## config.mk

```make
export PLATFORM = asap7
export DESIGN_NAME = m2s_access_sequencer
export DESIGN_NICKNAME = d
export VERILOG_FILES = /design/src/rtl/m2s_pkg.sv /design/src/rtl/m2s_req_fifo.sv /design/src/rtl/m2s_access_sequencer.sv
export SDC_FILE = /design/constraint.sdc
export NUM_CORES = 1
export LEC_CHECK = 0
export ABC_AREA = 1
export BUFFER_PORTS_ARGS = -buffer_cell BUFx3_ASAP7_75t_R
export CAP_MARGIN = 25
export CORE_AREA = 1 1 12.3 12.5
export CORNER = WC
export CTS_BUF_LIST = BUFx16f_ASAP7_75t_R
export CTS_CLUSTER_DIAMETER = 25
export CTS_CLUSTER_SIZE = 10
export DETAILED_ROUTE_END_ITERATION = 10
export DIE_AREA = 0 0 13.3 13.5
export PLACE_DENSITY = 0.84
export SYNTH_ARGS = -nofsm -noshare
export SYNTH_HDL_FRONTEND = slang
export SYNTH_HIERARCHICAL = 1
export SYNTH_MINIMUM_KEEP_SIZE = 0
export SYNTH_SLANG_ARGS = --single-unit
```

## constraint.sdc

```tcl
# times in ps, capacitances in fF
create_clock -name clk -period 919 [get_ports clk]
set_input_delay 183.8 -clock clk [delete_from_list [all_inputs] [get_ports clk]]
set_output_delay 183.8 -clock clk [all_outputs]
set_load 2 [all_outputs]
```

## src/rtl/m2s_pkg.sv

```systemverilog
// Shared types for the Multi2Sim access sequencer: FSM states, access-type codes, request word.
// No logic; pure declarations and one decode helper.
// Backpressure: not applicable.
package m2s_pkg;

    typedef enum logic [1:0] {
        IDLE  = 2'd0,
        ISSUE = 2'd1,
        STALL = 2'd2,
        DRAIN = 2'd3
    } state_t;

    localparam logic [1:0] ACC_LOAD  = 2'd1;
    localparam logic [1:0] ACC_STORE = 2'd2;

    // Request word carries M2S_ADDR_W address bits; the sequencer's ADDR_W must not exceed it.
    localparam int M2S_ADDR_W = 8;

    typedef struct packed {
        logic [1:0]            mod;
        logic [1:0]            typ;
        logic [M2S_ADDR_W-1:0] addr;
    } req_t;

    function automatic logic is_valid_type(input logic [1:0] t);
        return (t == ACC_LOAD) || (t == ACC_STORE);
    endfunction

endpackage

```

## src/rtl/m2s_req_fifo.sv

```systemverilog
// Synchronous request FIFO, DEPTH entries, extra pointer bit for full/empty.
// Latency: write visible at head the cycle after push; head read straight from storage flops.
// Backpressure: writes ignored when full, reads ignored when empty.
module m2s_req_fifo #(
    parameter int WIDTH = 12,
    parameter int DEPTH = 4
) (
    input  logic             clk,
    input  logic             rst_n,
    input  logic             wr_vld,
    input  logic [WIDTH-1:0] wr_dat,
    input  logic             rd_vld,
    output logic [WIDTH-1:0] rd_dat,
    output logic             full,
    output logic             empty
);

    localparam int AW = $clog2(DEPTH);

    logic [AW:0]      wr_ptr;
    logic [AW:0]      rd_ptr;
    logic [WIDTH-1:0] mem [DEPTH];

    assign empty  = (wr_ptr == rd_ptr);
    assign full   = (wr_ptr[AW] != rd_ptr[AW]) && (wr_ptr[AW-1:0] == rd_ptr[AW-1:0]);
    assign rd_dat = mem[rd_ptr[AW-1:0]];

    always_ff @(posedge clk or negedge rst_n) begin
        if (!rst_n) begin
            wr_ptr <= '0;
            rd_ptr <= '0;
        end else begin
            if (wr_vld && !full) begin
                wr_ptr <= wr_ptr + (AW+1)'(1);
            end
            if (rd_vld && !empty) begin
                rd_ptr <= rd_ptr + (AW+1)'(1);
            end
        end
    end

    // Storage needs no reset: emptiness is defined by the pointers alone.
    always_ff @(posedge clk) begin
        if (wr_vld && !full) begin
            mem[wr_ptr[AW-1:0]] <= wr_dat;
        end
    end

endmodule

```

## src/rtl/m2s_access_sequencer.sv

```systemverilog
// Sequences buffered memory requests to the Multi2Sim bridge; optional counters under M2S_ACCESS_STATS_EN.
// Latency: request accepted in cycle N is presented on acc_* in cycle N+1 at the earliest.
// Backpressure: req_ready drops when FIFO full or draining; issue limited by MAX_OUTSTANDING.
module m2s_access_sequencer
    import m2s_pkg::*;
#(
    parameter int DEPTH           = 4,
    parameter int ADDR_W          = 8,
    parameter int MAX_OUTSTANDING = 4
) (
    input  logic              clk,
    input  logic              rst_n,
    input  logic              req_valid,
    output logic              req_ready,
    input  logic [1:0]        req_mod,
    input  logic [1:0]        req_type,
    input  logic [ADDR_W-1:0] req_addr,
    output logic              acc_valid,
    input  logic              acc_ready,
    output logic [1:0]        acc_mod,
    output logic [1:0]        acc_type,
    output logic [ADDR_W-1:0] acc_addr,
    input  logic              done_pulse,
    input  logic              flush_req,
    output logic              flush_done,
    output logic [3:0]        outstanding,
    output logic [1:0]        err
`ifdef M2S_ACCESS_STATS_EN
    ,
    output logic [31:0]       stat_issued,
    output logic [31:0]       stat_completed,
    output logic [31:0]       stat_stall_cycles
`endif
);

    localparam logic [3:0] MAX_Q = 4'(MAX_OUTSTANDING);
    localparam logic [4:0] MAX_W = 5'(MAX_OUTSTANDING);

    state_t     state_q, state_d;
    logic       rdy_en_q;
    logic       drained_q;
    logic       acc_valid_q;
    req_t       acc_q;
    logic [3:0] out_q;
    logic [1:0] err_q;

    req_t       req_in, fifo_head, load_dat;
    logic       fifo_full, fifo_empty, fifo_push, fifo_pop;
    logic       accept, push_ok, drop, issue, done_eff;
    logic       can_load, bypass, load, all_empty, pending;
    logic       flush_done_c;
    logic [4:0] occ;

    assign req_in = '{mod: req_mod, typ: req_type, addr: M2S_ADDR_W'(req_addr)};

    assign accept   = req_valid && req_ready;
    assign push_ok  = accept && is_valid_type(req_type);
    assign drop     = accept && !is_valid_type(req_type);
    assign issue    = acc_valid_q && acc_ready;
    assign done_eff = done_pulse && (out_q != 4'd0);

    // Occupancy counts the held access as if already issued, and credits this cycle's completion.
    assign occ      = {1'b0, out_q} + {4'd0, acc_valid_q} - {4'd0, done_eff};
    assign can_load = (!acc_valid_q || acc_ready) && (occ < MAX_W);

    // With the FIFO empty, an accepted request goes straight into the output register.
    assign fifo_pop  = can_load && !fifo_empty;
    assign bypass    = can_load && fifo_empty && push_ok;
    assign fifo_push = push_ok && !bypass;
    assign load      = fifo_pop || bypass;
    assign load_dat  = fifo_empty ? req_in : fifo_head;

    assign all_empty = fifo_empty && !acc_valid_q && (out_q == 4'd0);
    assign pending   = !fifo_empty || acc_valid_q || push_ok;

    m2s_req_fifo #(
        .WIDTH ($bits(req_t)),
        .DEPTH (DEPTH)
    ) u_fifo (
        .clk    (clk),
        .rst_n  (rst_n),
        .wr_vld (fifo_push),
        .wr_dat (req_in),
        .rd_vld (fifo_pop),
        .rd_dat (fifo_head),
        .full   (fifo_full),
        .empty  (fifo_empty)
    );

    always_comb begin
        state_d      = state_q;
        flush_done_c = 1'b0;
        case (state_q)
            IDLE: begin
                if (push_ok) state_d = ISSUE;
            end
            ISSUE: begin
                if ((out_q == MAX_Q) && pending) state_d = STALL;
                else if (all_empty && !push_ok)  state_d = IDLE;
            end
            STALL: begin
                if (done_pulse) state_d = ISSUE;
            end
            DRAIN: begin
                if (all_empty) begin
                    state_d      = IDLE;
                    flush_done_c = !drained_q;
                end
            end
            default: state_d = IDLE;
        endcase
        if (flush_req && (state_q != DRAIN)) state_d = DRAIN;
    end

    always_ff @(posedge clk or negedge rst_n) begin
        if (!rst_n) begin
            state_q     <= IDLE;
            rdy_en_q    <= 1'b0;
            drained_q   <= 1'b0;
            acc_valid_q <= 1'b0;
            acc_q       <= '0;
            out_q       <= 4'd0;
            err_q       <= 2'b00;
        end else begin
            state_q  <= state_d;
            rdy_en_q <= 1'b1;
            // Suppresses repeat flush_done pulses while flush_req stays high with no new work.
            if (!flush_req || push_ok) drained_q <= 1'b0;
            else if (flush_done_c)     drained_q <= 1'b1;
            if (load) begin
                acc_valid_q <= 1'b1;
                acc_q       <= load_dat;
            end else if (acc_ready) begin
                acc_valid_q <= 1'b0;
            end
            out_q <= out_q + {3'd0, issue} - {3'd0, done_eff};
            if (done_pulse && (out_q == 4'd0)) err_q[0] <= 1'b1;
            if (drop)                          err_q[1] <= 1'b1;
        end
    end

    assign req_ready   = rdy_en_q && !fifo_full && (state_q != DRAIN);
    assign acc_valid   = acc_valid_q;
    assign acc_mod     = acc_q.mod;
    assign acc_type    = acc_q.typ;
    assign acc_addr    = ADDR_W'(acc_q.addr);
    assign flush_done  = flush_done_c;
    assign outstanding = out_q;
    assign err         = err_q;

`ifdef M2S_ACCESS_STATS_EN
    always_ff @(posedge clk or negedge rst_n) begin
        if (!rst_n) begin
            stat_issued       <= '0;
            stat_completed    <= '0;
            stat_stall_cycles <= '0;
        end else begin
            if (issue && (stat_issued != '1))                    stat_issued       <= stat_issued + 32'd1;
            if (done_eff && (stat_completed != '1))              stat_completed    <= stat_completed + 32'd1;
            if ((state_q == STALL) && (stat_stall_cycles != '1)) stat_stall_cycles <= stat_stall_cycles + 32'd1;
        end
    end
`endif

endmodule

```

==> results of run 1 <==
-- flip-flops by register name (all words and copies together), names as in the netlist, 2 cells and up --
| signal | flops |
|---|---|
| u_fifo/rd_ptr | 3 |
| acc_mod | 2 |
| state_q | 2 |
| acc_type | 2 |
| acc_addr | 8 |
| outstanding | 4 |
| u_fifo/mem | 48 |
| err | 2 |
| u_fifo/wr_ptr | 3 |
-- stage by stage --
step           worst slack, ps  power (W)
2_1_floorplan              332   0.000470
3_3_place_gp               271   0.000478
3_5_place_dp               259   0.000485
4_1_cts                    210   0.000583
5_1_grt                    202   0.000602
6_report                   214   0.000581
-- logic make-up (layout without fill, tap and decap cells) --
family                     count (synthesis)  in the layout  synth area share (%)
AOI/OAI and AO/OA                        137            137                  18.7
xor gates and xnor gates                  15             15                  3.08
adders and majority gates                  1              1                 0.255
buffers and inverters                    137            152                  12.5
DFF                                       77             77                  31.2
other                                      2             30                 0.109
and+or+nand+nor                          178            178                  34.2
-- where the power goes --
part,internal (W),switching [W]
clock network,0.0000649,0.0000329
logic,0.000123,0.000194
registers,0.000140,0.0000247
-- cell type report --
class                           instances  area share (%)
Tap cell                               84            2.86
Clock inverter                          5           0.306
Inverter                               91            4.83
Multi-Input combinational cell        331            52.6
Clock buffer                           11            4.12
Timing Repair Buffer                   45            4.60
Sequential cell                        77            29.2
Tie cell                               30            1.53
-- synth_stat cells, drive strengths merged --
| cell type | n | share of area [%] |
|---|---|---|
| BUF | 46 | 7.3 |
| OAI21 | 71 | 10 |
| OA21 | 2 | 0.25 |
| AND3 | 4 | 0.44 |
| FA | 1 | 0.25 |
| NAND3 | 62 | 17 |
| OR3 | 2 | 0.22 |
| INV | 91 | 5.2 |
| DFFASRHQN | 29 | 14 |
| TIEHI | 2 | 0.11 |
| NAND2 | 61 | 10 |
| AOI21 | 8 | 1.2 |
| XNOR2 | 5 | 1.0 |
| XOR2 | 10 | 2.0 |
| AO21 | 41 | 4.5 |
| DFFHQN | 48 | 17 |
| NOR2 | 30 | 3.6 |
| OA22 | 1 | 0.18 |
| AO22 | 12 | 2.0 |
| AND2 | 19 | 2.3 |
| OA211 | 1 | 0.15 |
| AOI22 | 1 | 0.18 |
-- worst max-delay path, delay by kind of cell, from the launching register on --
family        cells  cell delay, ps
buf+inv           1              32
xor+xnor          1              62
flops             1             146
simple gates      5             214
-- path summary, 6_finish.rpt --
kind	startpoint	endpoint	slack (ps)	cells after the start
worst min register to register	err[1]$_DFFE_PN0P_	err[1]$_DFFE_PN0P_	80	1
worst min-delay path	err[1]$_DFFE_PN0P_	err[1]$_DFFE_PN0P_	80	1
min in group asynchronous	rst_n	outstanding[0]$_DFF_PN0_	135	1
worst max register to register	u_fifo/wr_ptr[1]$_DFFE_PN0P_	u_fifo/mem[0][1]$_DFFE_PP_	240	12
max in group asynchronous	rst_n	acc_addr[7]$_DFFE_PN0P_	751	1
worst max-delay path	u_fifo/wr_ptr[0]$_DFFE_PN0P_	flush_done	214	7
-- routing by layer --
layer	track usage (%)	vias to the layer above
M1	-	1738
M2	20.0	2481
M4	2.29	28
M5	2.18	0
M7	0	-
M6	0	0
M3	19.7	180
==> impl_metrics.yaml, run 1 <==
sta:
  setup_tns_ps: 0
  holdWs_ps: 80.3
  fin_skew_ps: 4.66
  finalCriticalPeriod_ps: 705
  rsz0062_at_grt: "false"
  slew_violations: 0
  setup_viol: 0
  hold_viol_final: 0
  timing.fmax_ghz: 1.42
  min_period_over_period_pct: 76.7
  worst_pin_slew_ps: 284
  slew_headroom_pct: 11.2
die:
  dieHeight_um: 13.5
  dieWidth_um: 13.3
  ioPinCount: 39
  die-area_sq_um: 180
  coreArea_sq_um: 127
  rows: 42
  initial_utilization_pct: 62.9
clocking:
  clk_latency_ps: 66
  cts_resized: 0
  hold_buffers: 0
  cts_buffer_depth: 2
  cts_tree: "done"
  htreeDepth: 3
  postCtsSetupBuffers: 0
  cts.sinks: 77
  clkTransAtPathRegs_ps: 15
  root_buffer: "BUFx16f"
  cts_buffers: 9
pwr:
  p_leak_nw: 861
  irDropWorstVdd_v: 0.00528
  p_per_area_nw_per_um2: 6780
grt:
  grt_use_total_pct: 9.10
  grt_pass1_vias: 4409
  grt.overflow.total: 0
  grt_max_degree: 49
  grt_pass1_wl_um: 2100
route:
  top_layer: "M5"
  route.detailed.drc: 0
  route.m3.wl_um: 659
  ant_nets: 0
  dr.pass1.iters: 3
  drtIter0Drc: 63
  vias: 4427
  vias_per_cell: 6.57
  wl_m4_um: 82
  wl_m2_um: 469
  wl_per_cell_um: 1.83
  routed_wl_um: 1230
layout:
  diodes: 0
  syn_to_final_growth_pct: 6.96
  layout_common_cells: "INVx1, OAI21x1, DFFHQNx1"
  final_common_cell: "INVx1"
  fin_nets: 604
  drive_gt1_share_pct: 30.8
  fillers: 603
  regArea_sq_um: 25.0
  final_cells: 674
  multi_input_area_sq_um: 45.0
  finalInstanceArea_sq_um: 85.6
  final_core_util_pct: 67.2
setup_path:
  crit_path_frequent_cell: "AND2x2"
  cp.required_ps: 735
  cp_slowest_cell: "DFFASRHQNx1"
  crit_fanout: 8
  crit_type: "register to output port"
  slowest_delay_ps: 146
  crit_chain: "XNOR2x1, NAND2x2, NOR2x1, AND2x2, AND2x2, AND3x1, BUFx3"
  crit_arrival_ps: 521
  startpoint_type: "register"
  critPathCaptureType: "output port"
synth:
  syn_avg_cell_area_sq_um: 0.146
  yosysUniqueCellTypes: 35
  syn-cell-area_sq_um: 80.1
  netlist_instances: 547
  ys_seq_area_share_pct: 31.2
  ys_warn_count: 33
  ys_ff_latch: 77
flow_run:
  max-cap-violations: 0
placement:
  dp_cells: 658
  hpwl_um: 894
  place_congestion: 0.536
  port_buffers: 38
  placed_area_sq_um: 81.9
status:
  status: "complete, no violations"
min_path:
  hold_class: "register to register"
No activity file was read; power rests on OpenSTA's default activity.
==> run 2, diff against run 1 <==
- CORE_AREA: 1 1 12.3 12.5 -> 1 1 12.5 12.7
- DIE_AREA: 0 0 13.3 13.5 -> 0 0 13.5 13.7
- PLACE_DENSITY: 0.84 -> 0.81
- clock period: 919 -> 734 ps (I/O delays scaled with it)
==> run 2 against run 1 <==
  * Clock skew down 0.41 ps
  * Sequential power up 22%
  * Cell count up 1.3%
  * Total power up 24%
  * Non-clock buffer count up 7
  * Register-to-register slack worse by 150 ps
  * Critical endpoint is now u_fifo/wr_ptr[1]$_DFFE_PN0P_
  * Clock power up 11%
  * Global-route usage down 0.23 points
==> impl_metrics.yaml, run 2 (synthesized netlist as in run 1, its figures left out) <==
status:
  status: "complete, no violations"
layout:
  syn_to_final_growth_pct: 7.17
  layout_common_cells: "INVx1, OAI21x1, DFFHQNx1"
  drive_gt1_share_pct: 31.8
  largest_reg_flops: 48
  fin_nets: 611
  final_common_cell: "INVx1"
  diodes: 0
placement:
  hpwl_um: 918
  port_buffers: 38
  place_congestion: 0.550
clocking:
  postCtsSetupBuffers: 0
  cts_buffers: 9
  hold_buffers: 0
  htreeDepth: 3
  cts.sinks: 77
  root_buffer: "BUFx16f"
  clk_latency_ps: 66
  cts_tree: "done"
  cts_buffer_depth: 2
  clkTransAtPathRegs_ps: 15
  cts_resized: 0
setup_path:
  ff2ff_setup_slack_ps: 94
  critPathCaptureType: "register"
  startpoint_type: "register"
  crit_arrival_ps: 669
  cp.required_ps: 763
  crit_type: "register to register"
  crit_fanout: 11
sta:
  rsz0062_at_grt: "false"
  worst_pin_slew_ps: 262
  hold_viol_final: 0
  setup_tns_ps: 0
  finalCriticalPeriod_ps: 640
  slew_violations: 0
  min_period_over_period_pct: 87.2
  slew_headroom_pct: 18.0
  fin_skew_ps: 4.25
  timing.fmax_ghz: 1.56
  holdWs_ps: 81.4
  setup_viol: 0
grt:
  grt_pass1_wl_um: 2110
  grt_use_total_pct: 8.88
  grt.overflow.total: 0
  grt_max_degree: 48
  grt_pass1_vias: 4321
die:
  dieHeight_um: 13.7
  rows: 43
  initial_utilization_pct: 60.2
  coreArea_sq_um: 133
  ioPinCount: 39
  dieWidth_um: 13.5
  die-area_sq_um: 185
pwr:
  irDropWorstVdd_v: 0.00307
  p_per_area_nw_per_um2: 8380
  p_leak_nw: 863
route:
  routed_wl_um: 1270
  route.detailed.drc: 0
  wl_per_cell_um: 1.86
  dr.pass1.iters: 3
  drtIter0Drc: 64
  vias_per_cell: 6.54
  ant_nets: 0
  vias: 4468
min_path:
  hold_class: "register to register"
flow_run:
  max-cap-violations: 0
## run 2: power breakdown
group | leakage, nW | switching, W | internal (W)
logic | 591 | 0.000250 | 0.000157
clock network | 68.6 | 0.0000410 | 0.0000676
registers | 203 | 0.0000266 | 0.000175
total | 863 | 0.000318 | 0.000400
## run 2: cell type report
cell class / count / area (sq um)
repair buffers: 52 / 4.55
clock buffers: 9 / 2.89
fillers: 635 / 47.1
flip-flops and latches: 77 / 25.0
tie cells: 30 / 1.31
well taps: 86 / 2.51
inverters: 91 / 4.14
multi-input cells: 331 / 45.0
clock inverters: 7 / 0.408
## run 2: path summary, 6_finish.rpt
kind | start | cells past startpoint | to
worst max-delay path | u_fifo/rd_ptr[2]$_DFFE_PN0P_ | 13 | u_fifo/wr_ptr[1]$_DFFE_PN0P_
worst min-delay path | err[1]$_DFFE_PN0P_ | 1 | err[1]$_DFFE_PN0P_
worst max register to register | u_fifo/rd_ptr[2]$_DFFE_PN0P_ | 13 | u_fifo/wr_ptr[1]$_DFFE_PN0P_
worst min register to register | err[1]$_DFFE_PN0P_ | 1 | err[1]$_DFFE_PN0P_
max in group asynchronous | rst_n | 1 | err[1]$_DFFE_PN0P_
min in group asynchronous | rst_n | 1 | state_q[1]$_DFFE_PN0P_
## run 2: worst max-delay path, stage by stage, from the launching register on
cell and delay [ps]:
DFFASRHQNx1 109, XOR2x2 64, INVx2 24, NOR2x1 26, INVx1 19, NAND2x1 21
NOR2x2 24, NAND3x2 27, AOI21x1 32, INVx1 21, AOI21x1 79, BUFx3 101
OAI21x1 36, OAI21x1 18
## run 2: routing by layer
layer  up-vias  track usage [%]  routed length, um
M7           -                0                  0
M2        2524             20.2                482
M6           0                0                  0
M5           0             1.81                 18
M3         171             18.7                674
M4          21             2.37                 91
M1        1752                -                  -
## run 2: per-stage QoR
step	util, %	worst slack [ps]	cell area [sq um]	power (W)	instances
finish	64.6	93.6	85.8	0.000719	683
global route	64.6	66.6	85.8	0.000745	683
CTS	64.6	93.3	85.8	0.000720	683
detailed placement	62.1	91.8	82.5	0.000612	667
global placement	62.1	102	82.5	0.000605	667
floorplan	-	184	81.3	0.000588	575
==> run 3, diff against run 2 <==
- ABC_AREA: 1 -> default
- CORE_AREA: 1 1 12.5 12.7 -> 1 1 11.1 11.3
- DIE_AREA: 0 0 13.5 13.7 -> 0 0 12.1 12.3
- PLACE_DENSITY: 0.81 -> 0.8
==> run 3 against run 2 <==
  * Cell area decreased by 21%
  * Clock power barely moved
  * Die area shrank 20%
  * Flip-flop and latch count unchanged
  * Critical endpoint is now u_fifo/mem[3][7]$_DFFE_PP_
  * Largest cell class unchanged
==> impl_metrics.yaml, run 3 <==
grt:
  grt_max_degree: 51
  grt_pass1_wl_um: 1750
  grt_pass1_vias: 3777
  grt.overflow.total: 0
  grt_use_total_pct: 9.06
setup_path:
  startpoint_type: "register"
  crit_type: "register to register"
  r2r_start: "u_fifo/wr_ptr[1]$_DFFE_PN0P_"
  cp.required_ps: 790
  rr_worst_depth: 9
  crit_arrival_ps: 731
  critPathCaptureType: "register"
  reg2reg_to: "u_fifo/mem[3][7]$_DFFE_PP_"
  crit_fanout: 15
  ff2ff_setup_slack_ps: 59
clocking:
  cts_buffers: 9
  clkTransAtPathRegs_ps: 15
  cts_buffer_depth: 2
  htreeDepth: 3
  root_buffer: "BUFx16f"
  hold_buffers: 0
  postCtsSetupBuffers: 0
  clk_latency_ps: 66
  cts_resized: 0
  cts.sinks: 77
  cts_tree: "done"
route:
  wl_per_cell_um: 1.79
  vias: 4130
  vias_per_cell: 6.89
  route.detailed.drc: 0
  dr.pass1.iters: 4
  drtIter0Drc: 113
  route.m3.wl_um: 510
  ant_nets: 0
  wl_m2_um: 428
  routed_wl_um: 1070
  wl_m4_um: 107
min_path:
  hold_class: "register to register"
  hold_path_end: "u_fifo/mem[2][10]$_DFFE_PP_"
  min_from: "u_fifo/mem[2][10]$_DFFE_PP_"
  hold_depth: 2
layout:
  final_cells: 599
  syn_to_final_growth_pct: 12.7
  fillers: 523
  diodes: 0
  fin_nets: 539
  layout_common_cells: "INVx1, AO21x1, NAND2x1"
  largest_reg_flops: 48
  drive_gt1_share_pct: 28.4
  final_common_cell: "INVx1"
synth:
  async_flop_share_pct: 37.7
  netlist.area_leader.share_pct: 23.4
  synthMostInstantiatedCell: "INVx1"
  netlist_top_cells_count: "INVx1, AO21x1, NAND2x1, DFFHQNx1, OA21x2"
  synthTopCellsByArea: "DFFHQNx1, DFFASRHQNx1, AO21x1, NAND2x1, OA21x2"
  ys_seq_area_share_pct: 41.8
  syn-cell-area_sq_um: 59.9
  ys_ff_latch: 77
  syn_avg_cell_area_sq_um: 0.128
  synth_top_cell_by_area: "DFFHQNx1"
  ys_warn_count: 33
  synth_ff_type: "DFFHQNx1"
  yosysUniqueCellTypes: 35
  netlist_instances: 469
die:
  ioPinCount: 39
  rows: 37
  dieHeight_um: 12.3
  dieWidth_um: 12.1
  initial_utilization_pct: 59.6
  coreArea_sq_um: 100
  die-area_sq_um: 149
placement:
  place_congestion: 0.575
  dp_cells: 583
  hpwl_um: 735
  port_buffers: 38
sta:
  setup_tns_ps: 0
  worst_pin_slew_ps: 232
  min_period_over_period_pct: 91.9
  finalCriticalPeriod_ps: 675
  slew_violations: 0
  slew_headroom_pct: 27.4
  rsz0062_at_grt: "false"
  hold_viol_final: 0
  holdWs_ps: 96.5
  fin_skew_ps: 4.70
  timing.fmax_ghz: 1.48
  setup_viol: 0
pwr:
  p_leak_nw: 743
  clkPwrFrac_pct: 18.2
  irDropWorstVdd_v: 0.00412
  switchingPower_w: 0.000211
  pwr-share-seq_pct: 32.5
  p_per_area_nw_per_um2: 8730
  sw_frac_of_total_pct: 35.8
  pwr-share-comb_pct: 49.3
  p_int_w: 0.000377
status:
  status: "complete, no violations"
flow_run:
  max-cap-violations: 0
-- run 3: critical path: stages (launching register included) --
cell,delay [ps]
DFFASRHQNx1,130
XNOR2x1,69
NAND3x2,42
INVx3,23
NOR2x1,27
AND4x1,69
OA21x2,53
AND3x1,106
NAND2x1,90
AO21x1,52
-- run 3: metal layers --
layer  track usage (%)  share of wire [%]  vias up
M1                   -                  -     1617
M2                21.2                 40     2233
M3                17.7                 47      242
M4                2.79                 10       38
M5                2.77                2.6        0
M6                   0                  0        0
M7                   0                  0        -
-- run 3: power by group through the flow --
| stage | logic (W) | clock network (W) | registers, W |
|---|---|---|---|
| floorplan | 0.000263 | 0 | 0.000187 |
| global placement | 0.000286 | 0 | 0.000192 |
| detailed placement | 0.000289 | 0 | 0.000193 |
| CTS | 0.000290 | 0.000108 | 0.000191 |
| global route | 0.000305 | 0.000111 | 0.000194 |
| finish | 0.000290 | 0.000107 | 0.000191 |
-- run 3: kinds of logic (layout without fill, tap and decap cells) --
| group | Yosys count | in the layout | share of synthesized area (%) |
|---|---|---|---|
| buffers and inverters | 103 | 131 | 10.1 |
| XOR/XNOR | 14 | 14 | 3.80 |
| adder cells (fa/ha/maj) | 1 | 1 | 0.341 |
| AO/OA/AOI/OAI | 133 | 133 | 22.1 |
| AND/OR/NAND/NOR | 139 | 139 | 21.7 |
| other | 2 | 30 | 0.146 |
| flip-flops | 77 | 77 | 41.8 |
-- run 3: worst max-delay path by stage --
| stage | start | slack (ps) | endpoint | cells past startpoint |
|---|---|---|---|---|
| floorplan | u_fifo/wr_ptr[0]$_DFFE_PN0P_ | 84 | u_fifo/mem[0][0]$_DFFE_PP_ | 11 |
| global placement | u_fifo/wr_ptr[1]$_DFFE_PN0P_ | 85 | u_fifo/mem[3][3]$_DFFE_PP_ | 9 |
| detailed placement | u_fifo/wr_ptr[1]$_DFFE_PN0P_ | 70 | u_fifo/mem[3][3]$_DFFE_PP_ | 9 |
| CTS | u_fifo/wr_ptr[1]$_DFFE_PN0P_ | 66 | u_fifo/mem[3][7]$_DFFE_PP_ | 9 |
| global route | u_fifo/wr_ptr[1]$_DFFE_PN0P_ | 39 | u_fifo/mem[3][7]$_DFFE_PP_ | 9 |
| finish | u_fifo/wr_ptr[1]$_DFFE_PN0P_ | 59 | u_fifo/mem[3][7]$_DFFE_PP_ | 9 |
-- run 3: metrics by stage --
stage          setup slack [ps]  power, W  utilization [%]  area, sq um
2_1_floorplan              84.4  0.000449                -         61.1
3_3_place_gp               84.6  0.000478             63.9         64.1
3_5_place_dp               70.4  0.000482             63.9         64.1
4_1_cts                    65.7  0.000589             67.2         67.4
5_1_grt                    38.6  0.000610             67.2         67.4
6_report                   59.2  0.000589             67.2         67.4
-- run 3: cell type report --
type | instances | area, sq um | share of cell area (%)
repair buffers | 45 | 3.85 | 5.71
flip-flops and latches | 77 | 25.0 | 37.1
well taps | 74 | 2.16 | 3.20
tie cells | 30 | 1.31 | 1.95
clock buffers | 9 | 2.89 | 4.28
multi-input cells | 287 | 28.7 | 42.6
inverters | 70 | 3.09 | 4.58
clock inverters | 7 | 0.408 | 0.605
